[src/rtl/hazard_unit.sv]
// Pipeline hazard controller for the 5-stage core.
// Produces stall and flush controls, execute-stage forwarding selects,
// a data-memory wait tracker with timeout, and saturating perf counters.
//
// state   | meaning
// --------+---------------------------------------------------------
// ST_RUN  | normal operation, no outstanding memory wait
// ST_WAIT | memory request stalled, counting consecutive wait cycles
// ST_ERROR| memory wait timed out; pipeline frozen until reset
module hazard_unit #(
  parameter int REG_ADDR_WIDTH = 5,
  parameter int CNT_WIDTH      = 32,
  parameter int TIMEOUT        = 64
) (
  input  logic                      clk_i,
  input  logic                      rst_ni,
  input  logic [REG_ADDR_WIDTH-1:0] rs1D_i,
  input  logic [REG_ADDR_WIDTH-1:0] rs2D_i,
  input  logic [REG_ADDR_WIDTH-1:0] rs1E_i,
  input  logic [REG_ADDR_WIDTH-1:0] rs2E_i,
  input  logic [REG_ADDR_WIDTH-1:0] rdE_i,
  input  logic                      memReadE_i,
  input  logic [REG_ADDR_WIDTH-1:0] rdM_i,
  input  logic                      regWriteM_i,
  input  logic [REG_ADDR_WIDTH-1:0] rdW_i,
  input  logic                      regWriteW_i,
  input  logic                      branchTakenE_i,
  input  logic                      memReqM_i,
  input  logic                      memReadyM_i,
  output logic                      stallF_o,
  output logic                      stallD_o,
  output logic                      stallE_o,
  output logic                      stallM_o,
  output logic                      flushD_o,
  output logic                      flushE_o,
  output logic                      flushW_o,
  output logic [1:0]                forwardAE_o,
  output logic [1:0]                forwardBE_o,
  output logic                      err_o,
  output logic [CNT_WIDTH-1:0]      stall_cnt_o,
  output logic [CNT_WIDTH-1:0]      flush_cnt_o
);

  localparam int WCW = $clog2(TIMEOUT + 1);

  typedef enum logic [1:0] {ST_RUN, ST_WAIT, ST_ERROR} state_t;

  state_t               r_state;
  logic [WCW-1:0]       r_wait_cnt;
  logic                 r_err;
  logic [CNT_WIDTH-1:0] r_stall_cnt;
  logic [CNT_WIDTH-1:0] r_flush_cnt;

  logic w_mem_wait;
  logic w_lw_stall;
  logic w_frozen;
  logic w_branch_flush;

  assign w_mem_wait = memReqM_i && !memReadyM_i;
  assign w_lw_stall = memReadE_i && (rdE_i != '0) &&
                      ((rdE_i == rs1D_i) || (rdE_i == rs2D_i));
  // Memory wait and error both freeze every stage; branch/load-use wait behind them.
  assign w_frozen       = (r_state == ST_ERROR) || w_mem_wait;
  assign w_branch_flush = rst_ni && !w_frozen && branchTakenE_i;

  // Operand forwarding: M-stage result is newer than W-stage, so it wins.
  always_comb begin
    forwardAE_o = 2'b00;
    forwardBE_o = 2'b00;
    if (regWriteM_i && (rdM_i != '0) && (rdM_i == rs1E_i))      forwardAE_o = 2'b10;
    else if (regWriteW_i && (rdW_i != '0) && (rdW_i == rs1E_i)) forwardAE_o = 2'b01;
    if (regWriteM_i && (rdM_i != '0) && (rdM_i == rs2E_i))      forwardBE_o = 2'b10;
    else if (regWriteW_i && (rdW_i != '0) && (rdW_i == rs2E_i)) forwardBE_o = 2'b01;
  end

  // Stall/flush priority: reset, frozen, branch, load-use.
  always_comb begin
    stallF_o = 1'b0;
    stallD_o = 1'b0;
    stallE_o = 1'b0;
    stallM_o = 1'b0;
    flushD_o = 1'b0;
    flushE_o = 1'b0;
    flushW_o = 1'b0;
    if (!rst_ni) begin
      flushD_o = 1'b1;
      flushE_o = 1'b1;
      flushW_o = 1'b1;
    end else if (w_frozen) begin
      stallF_o = 1'b1;
      stallD_o = 1'b1;
      stallE_o = 1'b1;
      stallM_o = 1'b1;
      flushW_o = 1'b1;
    end else if (branchTakenE_i) begin
      flushD_o = 1'b1;
      flushE_o = 1'b1;
    end else if (w_lw_stall) begin
      stallF_o = 1'b1;
      stallD_o = 1'b1;
      flushE_o = 1'b1;
    end
  end

  // Memory-wait FSM; the wait counter holds the number of wait cycles already seen.
  always_ff @(posedge clk_i or negedge rst_ni) begin
    if (!rst_ni) begin
      r_state    <= ST_RUN;
      r_wait_cnt <= '0;
      r_err      <= 1'b0;
    end else begin
      case (r_state)
        ST_RUN: begin
          if (w_mem_wait) begin
            if (TIMEOUT <= 1) begin
              r_state <= ST_ERROR;
              r_err   <= 1'b1;
            end else begin
              r_state    <= ST_WAIT;
              r_wait_cnt <= WCW'(1);
            end
          end
        end
        ST_WAIT: begin
          if (!w_mem_wait) begin
            r_state    <= ST_RUN;
            r_wait_cnt <= '0;
          end else if (r_wait_cnt == WCW'(TIMEOUT - 1)) begin
            r_state <= ST_ERROR;
            r_err   <= 1'b1;
          end else begin
            r_wait_cnt <= r_wait_cnt + WCW'(1);
          end
        end
        ST_ERROR: begin
          r_err <= 1'b1;
        end
        default: begin
          r_state    <= ST_RUN;
          r_wait_cnt <= '0;
        end
      endcase
    end
  end

  // Saturating performance counters.
  always_ff @(posedge clk_i or negedge rst_ni) begin
    if (!rst_ni) begin
      r_stall_cnt <= '0;
      r_flush_cnt <= '0;
    end else begin
      if (stallF_o && (r_stall_cnt != '1))
        r_stall_cnt <= r_stall_cnt + CNT_WIDTH'(1);
      if (w_branch_flush && (r_flush_cnt != '1))
        r_flush_cnt <= r_flush_cnt + CNT_WIDTH'(1);
    end
  end

  assign err_o       = r_err;
  assign stall_cnt_o = r_stall_cnt;
  assign flush_cnt_o = r_flush_cnt;

endmodule

[config.mk]
export PLATFORM = ihp-sg13g2
export DESIGN_NAME = hazard_unit
export DESIGN_NICKNAME = d
export VERILOG_FILES = /design/src/rtl/hazard_unit.sv
export SDC_FILE = /design/constraint.sdc
export NUM_CORES = 1
export LEC_CHECK = 0
export ABC_AREA = 1
export BUFFER_PORTS_ARGS = -buffer_cell sg13g2_buf_4
export CORE_MARGIN = 24
export CORE_UTILIZATION = 55
export CTS_CLUSTER_DIAMETER = 150
export DETAILED_ROUTE_END_ITERATION = 10
export GPL_ROUTABILITY_DRIVEN = 0
export GPL_TIMING_DRIVEN = 0
export PLACE_DENSITY_LB_ADDON = 0.25
export REMOVE_ABC_BUFFERS = 1
export SKIP_LAST_GASP = 1
export SYNTH_ARGS = -nofsm -noshare
export SYNTH_HDL_FRONTEND = slang
export SYNTH_SLANG_ARGS = --single-unit
[constraint.sdc]
create_clock -name clk_i -period 3.35 [get_ports clk_i]
set_clock_uncertainty 0.2 [all_clocks]
set_input_delay 0.67 -clock clk_i [delete_from_list [all_inputs] [get_ports clk_i]]
set_output_delay 0.67 -clock clk_i [all_outputs]
set_load 0.01 [all_outputs]
---- Word level (Yosys, flattened, before mapping) ----
Cells that the tools add are included.
word-level totals
  logic and storage cells ................. 78
  register bits ........................... 74
  input port bits ......................... 43
cells by class
  muxes and demuxes ....................... 28
  $add $sub $neg .......................... 3
  reductions and logical operators ........ 25
  equality and inequality tests ........... 16
  bitwise operators ....................... 1
operator list
  kind                                                                   count
  32-bit by 1-bit adder with 32-bit output, second input constant        2
  32-bit inequality test, second input constant                          2
  5-bit equality test                                                    6
  7-bit two-way mux                                                      3
  7-bit one-hot mux with 3 select lines                                  1
  1-bit two-way mux                                                      17
  5-bit nonzero test                                                     3
  1-bit logical AND                                                      13
  2-bit two-way mux                                                      5
  3-bit AND reduction                                                    3
  7-bit by 1-bit adder with 7-bit output, second input constant          1
  7-bit by 6-bit equality test with 1-bit output, second input constant  1
  2-bit inequality test, second input constant                           3
  3-bit inequality test, second input constant                           2
  2-bit one-hot mux with 3 select lines                                  1
  2-bit by 1-bit equality test with 1-bit output, second input constant  1
  2-bit equality test, second input constant                             1
  1-bit zero test                                                        2
  2-bit zero test                                                        1
  1-bit logical OR                                                       2
  1-bit one-hot mux with 2 select lines                                  1
  2-bit nonzero test                                                     1
  1-bit NOT                                                              1

---- Logic depth before layout (Yosys ltp) ----
Gate-level depths: netlist (run 1).
  depth in word-level cells ............... 8
  mapped depth ............................ 22

---- Worst setup path after synthesis (run 1) ----
No wires, ideal clock.
  kind .................................... register -> register
  start point ............................. reg r_flush_cnt[0], in the netlist flush_cnt_o[0]
  end point ............................... reg r_flush_cnt[19], in the netlist flush_cnt_o[19]
  period minus slack after synthesis ...... 2739 ps
  cell stages (with the launch flop) ...... 19
  arrival ................................. 2421 ps
  data required time ...................... 3032 ps
  setup slack ............................. 611 ps
  buffers on the path ..................... 2
  cell sequence ........................... dfrbpq_1 > nand2_2 > nor3_2 > nand4_1 > nor3_2 > nand4_1 > nor3_2 > nand4_1 > nor3_2 > nand4_1 > nor3_2 > nand3_1 > nor3_2 > nand3_1 > buf_4 > nand2_2 > buf_8 > nand2_1 > nand2_1
on the way
  longest elaborated chain between the ends .. 2
  elaborated cells on any way between the ends .. 3
RTL lines
  what                                                                                              line  RTL
  from (decl)                                                                                       52    logic [CNT_WIDTH-1:0] r_flush_cnt;
  from (signal assigned)                                                                            155   r_flush_cnt <= r_flush_cnt + CNT_WIDTH'(1);
  parallel branches: the longest is 2 deep, another holds 32-bit by 1-bit adder with 32-bit output  --
Several ways; the timed one is not identified.
A chain may end at the register's enable or synchronous reset.

---- Worst setup path in the final report (run 1) ----
  start point ............................. reg r_flush_cnt[1], in the netlist flush_cnt_o[1]
  end point ............................... reg r_flush_cnt[13], in the netlist flush_cnt_o[13]
Same word-level chain as after synthesis.

==> results of run 1 <==
==> flip-flops by register name, indices dropped and copies added (netlist names) <==
register	flops
stall_cnt_o	32
r_wait_cnt	7
flush_cnt_o	32
err_o	1
r_state	2
==> area by class of cell <==
type                            instances  area (um2)  share of cell area [%]
Clock inverter                          6       32.66                  0.3217
Sequential cell                        74        3627                   35.73
Inverter                               57       310.3                   3.056
Multi-Input combinational cell        377        3665                   36.10
Timing Repair Buffer                  170        2125                   20.93
Clock buffer                           17       391.9                   3.861
==> cell families (layout without fill, tap and decap cells) <==
logic type                after synthesis  after routing  share of synthesized area (%)
AOI/OAI and AO/OA                      37             37                          4.538
xor gates and xnor gates               71             71                          13.29
buffers and inverters                  73            250                          6.342
DFF                                    74             74                          46.76
and+or+nand+nor                       269            269                          29.07
==> where the power goes <==
part | switching (mW) | total, mW | internal [mW]
clock network | 0.242 | 0.607 | 0.365
logic | 0.107 | 0.231 | 0.124
registers | 0.0322 | 1.28 | 1.25
==> Yosys cell counts <==
cell      count  area share (%)
nor2_1       56             5.2
nor3_2        6             1.3
nand3_1      49             5.7
nand4_1      10             1.4
buf_1         7            0.66
xor2_1       30             5.6
a22oi_1       5            0.70
and2_1        1            0.12
nand2b_1      7            0.82
nor4_1        6            0.84
buf_4         1            0.19
a21o_1        2            0.33
buf_8         3            0.91
or4_1         1            0.19
xnor2_1      41             7.7
dfrbpq_1     74              47
or2_1         1            0.12
a21oi_1      17             2.0
nand2_1     100             9.4
nand2_2       2            0.28
nor3_1        6            0.70
nand3b_1      2            0.33
buf_2         5            0.59
and3_1        2            0.33
nor2b_1      20             2.3
o21ai_1      13             1.5
inv_1        57             4.0
==> worst paths after layout <==
kind | from | end | cells past startpoint
hold / removal | r_wait_cnt[6]$_DFFE_PN0P_ | r_wait_cnt[6]$_DFFE_PN0P_ | 1
setup / recovery | flush_cnt_o[1]$_DFFE_PN0P_ | flush_cnt_o[13]$_DFFE_PN0P_ | 21
setup reg to reg | flush_cnt_o[1]$_DFFE_PN0P_ | flush_cnt_o[13]$_DFFE_PN0P_ | 21
max in group asynchronous | rst_ni | flush_cnt_o[23]$_DFFE_PN0P_ | 4
hold reg to reg | r_wait_cnt[6]$_DFFE_PN0P_ | r_wait_cnt[6]$_DFFE_PN0P_ | 1
min in group asynchronous | rst_ni | stall_cnt_o[1]$_DFFE_PN0P_ | 3
==> per-layer routing <==
layer	global-route usage, %	routed length, um	up-vias
Metal1	-	-	2090
Metal2	21.74	9426	1836
Metal3	12.91	7572	59
Metal4	0	238	0
Metal5	0	0	-
==> per-stage QoR <==
step / power (mW) / cells / TNS [ns]
2_1_floorplan: 1.379 / 508 / -6.183
3_3_place_gp: 1.504 / 626 / -36.60
3_5_place_dp: 1.521 / 661 / -8.258
4_1_cts: 2.123 / 692 / 0
5_1_grt: 2.188 / 701 / -0.3308
6_report: 2.116 / 701 / 0
==> worst reg2reg max path: stages, from the launching register on <==
cell and delay (ns):
dfrbpq_1 0.23, nand2_2 0.10, nor3_2 0.13, nand4_1 0.16, nor3_2 0.14, nand4_1 0.17
nor3_2 0.14, nand4_1 0.16, nor3_2 0.15, nand4_1 0.14, buf_2 0.12, nor3_2 0.13
nand3_1 0.16, nor3_2 0.12, nand3_1 0.09, buf_2 0.12, buf_2 0.14, nand2_2 0.05
buf_2 0.13, buf_4 0.14, nand2_1 0.07, nand2_1 0.04
==> timing repair <==
action | CTS | global route
setup endpoints to repair | 31 | 62
pin swaps | 6 | 8
gates resized for setup | 4 | 14
setup buffers | 8 | 9
gates cloned | 0 | 0
endpoints found under the hold margin | 0 | 0
==> run metrics, run 1 <==
worst slack, placed=-0.3941 ns; CP max FO=8; Worst R2R Setup Slack=0.19 ns; H-tree Lvls=4; Leak=278.7 nW; WL final=17240 um; clock sink count=74; die height=166.7 um; PortBufs=118; drt via density=5.685; FP Rows=30; Routed Antenna Nets=0; CP Cell Sequence=nand2_2 > nor3_2 > nand4_1 > nor3_2 > nand4_1 > nor3_2 > nand4_1 > nor3_2 > nand4_1 > buf_2 > nor3_2 > nand3_1 > nor3_2 > nand3_1 > buf_2 > buf_2 > nand2_2 > buf_2 > buf_4 > nand2_1 > nand2_1; Yosys reg bits=74; max-cap viol count=0; die width=166.7 um; DRC=0; Slowest cell on crit path=dfrbpq_1; hold slack final=0.07973 ns; CTS tree=done; TritonRoute pass-1 iters=4; max_slew headroom=90.06%; gr ovfl total=0; CTS Root Cell=buf_4; vias in the first global route=4095; layout cell share with drive strength beyond 1=22.82%; fin nets=740; initial drt markers=187; first-pass GRT wire length=27050 um; via count=3985; Worst Max-Slew Pin Slew=0.2493 ns; Critical Path RT=3.37 ns; die area=27800 um2; total CTS buffers=17; Seq/Total Area, Yosys=46.76%; synthesis-to-layout area growth=30.94%; later-pin clock latency in the skew report=0.33 ns; Crit. End Element=flip-flop; final slew viol count=0; status=complete, but fails checks; Core ar.=13440 um2; Finish-stage setup viols=0; Final Hold Viols=0; max-fanout violation count=1; Top cell by count, worst path=nor3_2; fin crit share=94.19%; startpoint class of the critical path=flip-flop; Gate Count Post-Synth=524; post-route worst setup slack=0.1946 ns; routed len/inst=24.59 um; kind of cell adding the most delay to the critical path=simple AND/OR/NAND/NOR gates; power per standard cell area=208.4 nW/um2; Fillers=605; Avg Cell Area, Syn=14.80 um2; initial antenna violation count=0; Peak supply drop=2.726 mV; Arrival @ worst endpoint=3.17 ns; slowest stage delay, CP=0.23 ns; initial core utilization=57.67%; deepest clock path buffer count=2; clock-pin transition on the worst setup and hold timing paths=0.03 ns; Hold Crit Class=reg -> reg; Top Ports=119; hold buffers post-CTS=0; most frequent cells in the layout=buf_4 (121), nand2_1 (100), dfrbpq_1 (73); largest net degree at the start of global routing=17; antenna cells=0; placed cell area=9538 um2; Buf+Inv Stages, Crit Path=5; critical path class=reg -> reg; HPWL after DPL=13840 um; failing checks=fanout limit; All-Layer GR Usage=8.416%; final instance area=10150 um2; fmax=0.3169 GHz; post-route minimum period=3.155 ns; post-route core utilization=75.51%; tapcell count=0; most common cell after layout, fill and taps aside=buf_4; synthesized cell area=7753 um2; Yosys cell types=27; Yosys warning count=1
Power figures use the tool's default switching activity.
==> run 2: changes to the inputs <==
--- a/config.mk
+++ b/config.mk
@@ -7,8 +7,11 @@
 export LEC_CHECK = 0
 export ABC_AREA = 1
 export BUFFER_PORTS_ARGS = -buffer_cell sg13g2_buf_4
+export CELL_PAD_IN_SITES_DETAIL_PLACEMENT = 2
+export CELL_PAD_IN_SITES_GLOBAL_PLACEMENT = 2
+export CORE_ASPECT_RATIO = 0.8
 export CORE_MARGIN = 24
-export CORE_UTILIZATION = 55
+export CORE_UTILIZATION = 34
 export CTS_CLUSTER_DIAMETER = 150
 export DETAILED_ROUTE_END_ITERATION = 10
 export GPL_ROUTABILITY_DRIVEN = 0
==> run 2 against run 1 <==
Compared with the run above:
- the flow still finishes with violations (fanout limit)
- non-clock buffer count up 38
- fmax down 2.2%
- clock power up 71%
- critical path type unchanged
- via count up 6.5%
- global-route usage down 0.50 points
- die area up 43%
- largest cell class unchanged
- final cell count up 5.4%
- flip-flop and latch count unchanged
==> run metrics, run 2 (synthesis gave the netlist of run 1 again) <==
vias in the first global route=4709; max_slew headroom=87.34%; Crit. End Element=flip-flop; die width=216.8 um; Worst Max-Slew Pin Slew=0.3174 ns; Hold Crit Class=reg -> reg; Peak supply drop=4.844 mV; total CTS buffers=17; Top Ports=119; TritonRoute pass-1 iters=4; Core ar.=22290 um2; fmax=0.3098 GHz; dpl cells=663; power per standard cell area=238.0 nW/um2; Reg2Reg Depth=23; Finish-stage setup viols=0; RSZ-0062 raised after global routing=true; die height=183.1 um; Psw=0.4782 mW; max-cap viol count=0; Hold Path Depth=1; Routed Antenna Nets=0; first-pass GRT wire length=35500 um; gr ovfl total=0; internal power=2.100 mW; tapcell count=0; Leak=775.8 nW; placed cell area=9553 um2; via count=4246; most frequent cells in the layout=buf_4 (122), nand2_1 (99), buf_1 (77); CTS tree=done; startpoint class of the critical path=flip-flop; Logic pwr share=10.1%; deepest clock path buffer count=2; WL final=23550 um; DRC=0; synthesis-to-layout area growth=39.78%; Fillers=1452; hold buffers post-CTS=0; Cell Count, Final, Fillers Out=739; status=complete, but fails checks; setup_tns=0 ns; largest net degree at the start of global routing=17; CP max FO=8; die area=39690 um2; initial antenna violation count=0; drt via density=5.746; later-pin clock latency in the skew report=0.29 ns; Flop pwr share=49.6%; PortBufs=118; clock-pin transition on the worst setup and hold timing paths=0.03 ns; Net Sw Frac=18.54%; layout cell share with drive strength beyond 1=22.87%; fin nets=778; FP Rows=35; HPWL after DPL=16960 um; Final Hold Viols=0; CTS Root Cell=buf_8; initial drt markers=212; post-route minimum period=3.228 ns; critical path class=reg -> reg; final instance area=10840 um2; most common cell after layout, fill and taps aside=buf_4; final slew viol count=0; fin crit share=96.35%; H-tree Lvls=4; Arrival @ worst endpoint=3.20 ns; failing checks=fanout limit; All-Layer GR Usage=7.917%; max-fanout violation count=1; antenna cells=0; Critical Path RT=3.32 ns; routed len/inst=31.87 um; clock sink count=74; initial core utilization=34.78%; clock share of power=40.3%
run 2: stage by stage:
| step | power (mW) | hold WS (ns) | setup slack [ns] | util, % |
|---|---|---|---|---|
| finish | 2.579 | 0.08069 | 0.1224 | 48.62 |
| global placement | 1.510 | 0.06984 | -1.473 | 41.65 |
| CTS | 2.587 | 0.08023 | 0.01289 | 48.23 |
| global route | 2.662 | 0.09033 | -0.09564 | 48.62 |
| floorplan | 1.379 | 0.05771 | -0.2061 | - |
| detailed placement | 1.532 | 0.07103 | -0.7448 | 42.86 |
run 2: routing by layer:
| layer | track usage [%] | vias to the layer above | wire length, um |
|---|---|---|---|
| Metal1 | - | 2160 | - |
| Metal2 | 21.29 | 2044 | 13620 |
| Metal3 | 11.44 | 42 | 9685 |
| Metal4 | 0.1226 | 0 | 244 |
| Metal5 | 0 | - | 0 |
run 2: critical path: stages (launching register included):
cell and delay, ns:
dfrbpq_2 0.20, inv_2 0.05, nor3_2 0.12, nand4_1 0.11
buf_2 0.11, buf_1 0.08, nor3_2 0.13, nand4_1 0.18
nor3_2 0.12, nand4_1 0.16, nor3_2 0.16, nand4_1 0.13
buf_2 0.11, nor3_2 0.14, nand3_1 0.16, nor3_2 0.13
nand3_1 0.09, buf_4 0.10, buf_1 0.09, buf_1 0.15
buf_2 0.16, nand2_1 0.08, nand2_1 0.08, nand2_1 0.05
run 2: area by class of cell:
class	count	area [um2]	share of cell area, %
multi-input combinational	377	3683	33.99
sequential	74	3632	33.52
timing repair buffer	208	2426	22.38
clock buffer	17	749.3	6.914
inverter	57	313.9	2.896
clock inverter	6	32.66	0.3014
run 2: final timing paths:
path	start	to	slack (ns)
max	flush_cnt_o[3]$_DFFE_PN0P_	flush_cnt_o[30]$_DFFE_PN0P_	0.12
min in group asynchronous	rst_ni	flush_cnt_o[25]$_DFFE_PN0P_	0.70
min	r_wait_cnt[6]$_DFFE_PN0P_	r_wait_cnt[6]$_DFFE_PN0P_	0.08
max in group asynchronous	rst_ni	flush_cnt_o[13]$_DFFE_PN0P_	1.84
min reg2reg	r_wait_cnt[6]$_DFFE_PN0P_	r_wait_cnt[6]$_DFFE_PN0P_	0.08
max reg2reg	flush_cnt_o[3]$_DFFE_PN0P_	flush_cnt_o[30]$_DFFE_PN0P_	0.12
run 2: power by group through the flow:
stage | Clock [mW] | Sequential [mW] | Combinational [mW]
finish | 1.04 | 1.28 | 0.260
global route | 1.09 | 1.28 | 0.286
CTS | 1.05 | 1.28 | 0.258
detailed placement | 0 | 1.29 | 0.240
global placement | 0 | 1.29 | 0.219
floorplan | 0 | 1.29 | 0.0867
run 2: repair_timing:
item / in CTS / in global routing
gates cloned: 0 / 0
pin swaps: 11 / 15
endpoints found under the hold margin: 0 / 0
gates resized for setup: 13 / 15
setup endpoints to repair: 60 / 57
setup buffers: 51 / 17
==> run 3: changes to the inputs <==
--- a/config.mk
+++ b/config.mk
@@ -5,13 +5,12 @@
 export SDC_FILE = /design/constraint.sdc
 export NUM_CORES = 1
 export LEC_CHECK = 0
-export ABC_AREA = 1
 export BUFFER_PORTS_ARGS = -buffer_cell sg13g2_buf_4
 export CELL_PAD_IN_SITES_DETAIL_PLACEMENT = 2
 export CELL_PAD_IN_SITES_GLOBAL_PLACEMENT = 2
 export CORE_ASPECT_RATIO = 0.8
 export CORE_MARGIN = 24
-export CORE_UTILIZATION = 34
+export CORE_UTILIZATION = 35
 export CTS_CLUSTER_DIAMETER = 150
 export DETAILED_ROUTE_END_ITERATION = 10
 export GPL_ROUTABILITY_DRIVEN = 0
==> run 3 against run 2 <==
Compared with the run above:
- the flow still finishes with violations (fanout limit)
- final cell count shrank 27%
- worst setup slack gained 0.41 ns
- power shrank 1.9%
- critical endpoint is now stallF_o
- largest cell class is now flip-flops and latches
- largest power group unchanged
==> run metrics, run 3 <==
fin crit share=83.97%; startpoint class of the critical path=primary input; Final Hold Viols=0; power per standard cell area=261.4 nW/um2; die width=207.9 um; routed len/inst=34.34 um; via count=3301; tapcell count=0; later-pin clock latency in the skew report=0.30 ns; critical path startpoint=rst_ni; FP Rows=33; Metal2 Wirelength=10470 um; Hold Path Origin=r_wait_cnt[6]$_DFFE_PN0P_; All-Layer GR Usage=7.009%; Synth area leaders=dfrbpq_1 (51%), xnor2_1 (11%), xor2_1 (6.7%); final slew viol count=0; largest net degree at the start of global routing=17; first-pass GRT wire length=28530 um; max_slew headroom=82.26%; deepest clock path buffer count=2; PortBufs=118; hold buffers post-CTS=0; Hold Crit Class=reg -> reg; Crit. End Element=primary output; Seq/Total Area, Yosys=50.63%; CTS Root Cell=buf_8; Yosys reg bits=74; RSZ-0062 raised after global routing=false; fmax=0.3555 GHz; Top Ports=119; TritonRoute pass-1 iters=4; DRC=0; die height=175.9 um; Peak supply drop=1.978 mV; clock-pin transition on the worst setup and hold timing paths=0.03 ns; WL final=18610 um; post-route minimum period=2.813 ns; CP max FO=8; top cell type by total area after synthesis=dfrbpq_1; Leak=702.4 nW; leading cell types by count after synthesis=dfrbpq_1 (74), xnor2_1 (54), xor2_1 (33); Metal4 wire length=91 um; initial drt markers=101; failing checks=fanout limit; layout cell share with drive strength beyond 1=26.57%; max-cap viol count=0; RR Startpoint=r_state[0]$_DFFE_PN0P_; die area=36580 um2; Gate Count Post-Synth=393; initial core utilization=35.91%; antenna cells=0; area share of the largest cell type after synthesis=50.63%; Worst Max-Slew Pin Slew=0.4449 ns; Arrival @ worst endpoint=1.94 ns; Critical Path RT=2.48 ns; most common cell in the synthesized netlist=dfrbpq_1; critical path class=in -> out; max-fanout violation count=1; Core ar.=19940 um2; CTS tree=done; drt via density=6.090; Primary FF master, synth=dfrbpq_1; HPWL after DPL=14980 um; setup repair bufs after CTS=0; total CTS buffers=17; worst flop-to-flop path endpoint=stall_cnt_o[10]$_DFFE_PN0P_; gr ovfl total=0; Avg Cell Area, Syn=18.22 um2; vias in the first global route=3778; Yosys cell types=36; H-tree Lvls=4; WL Metal3=8052 um; WHS Endpoint=r_wait_cnt[6]$_DFFE_PN0P_; initial antenna violation count=0; synthesis-to-layout area growth=35.17%; fin nets=581; Finish-stage setup viols=0; Yosys warning count=1; most common cell after layout, fill and taps aside=buf_4; clock sink count=74; dpl cells=519; synthesized cell area=7160 um2; status=complete, but fails checks; Cell Count, Final, Fillers Out=542; Worst R2R Setup Slack=1.05 ns; hold slack final=0.08976 ns; Reg2Reg Depth=12; CTS resizes=0; Hold Path Depth=2; Routed Antenna Nets=0; most frequent cells in the layout=buf_4 (118), dfrbpq_1 (74), xnor2_1 (54)
-- run 3: critical path, stage by stage --
cell and delay (ns):
buf_4 0.06, buf_1 0.14, buf_1 0.17, buf_1 0.22, nand4_1 0.14, o21ai_1 0.20, buf_1 0.20, buf_4 0.14
-- run 3: power breakdown --
part / internal [mW] / total [mW] / switching [mW]
Combinational: 0.112 / 0.197 / 0.0845
Sequential: 1.26 / 1.31 / 0.0445
Clock: 0.719 / 1.03 / 0.308
-- run 3: cell families after synthesis --
family | count (synthesis) | synth area share (%)
xor+xnor | 87 | 17.64
compound gates | 30 | 4.155
simple gates | 171 | 23.64
buf+inv | 27 | 2.914
flops | 74 | 50.63
mux | 4 | 1.014
-- run 3: worst max-delay path by stage --
stage / to / slack (ns) / depth (start not counted)
6_report: stallF_o / 0.54 / 8
5_1_grt: stallF_o / 0.39 / 8
2_1_floorplan: stall_cnt_o[16]$_DFFE_PN0P_ / 0.68 / 8
4_1_cts: stallF_o / 0.46 / 8
3_5_place_dp: stall_cnt_o[2]$_DFFE_PN0P_ / 0.33 / 13
3_3_place_gp: stall_cnt_o[16]$_DFFE_PN0P_ / -0.22 / 7
-- run 3: final cells by class --
class | instances | area [um2]
multi-input cells | 292 | 3326
repair buffers | 141 | 1880
inverters | 12 | 65.32
flip-flops and latches | 74 | 3625
fillers | 1239 | 10260
clock inverters | 6 | 32.66
clock buffers | 17 | 749.3
-- run 3: routing by layer --
metal,global-route usage (%),vias to the layer above,share of wire [%]
Metal5,0,-,0
Metal4,0,0,0.49
Metal3,11.01,22,43
Metal2,17.71,1560,56
Metal1,-,1719,-
-- run 3: through the flow --
step / total power [mW] / setup slack (ns) / util, % / TNS [ns] / cell area (um2)
5_1_grt: 2.610 / 0.3925 / 48.54 / 0 / 9678
3_3_place_gp: 1.500 / -0.2171 / 43.78 / -2.805 / 8729
3_5_place_dp: 1.516 / 0.3311 / 44.62 / 0 / 8896
2_1_floorplan: 1.373 / 0.6841 / - / 0 / 7016
6_report: 2.530 / 0.5369 / 48.54 / 0 / 9678
4_1_cts: 2.548 / 0.4628 / 48.54 / 0 / 9678
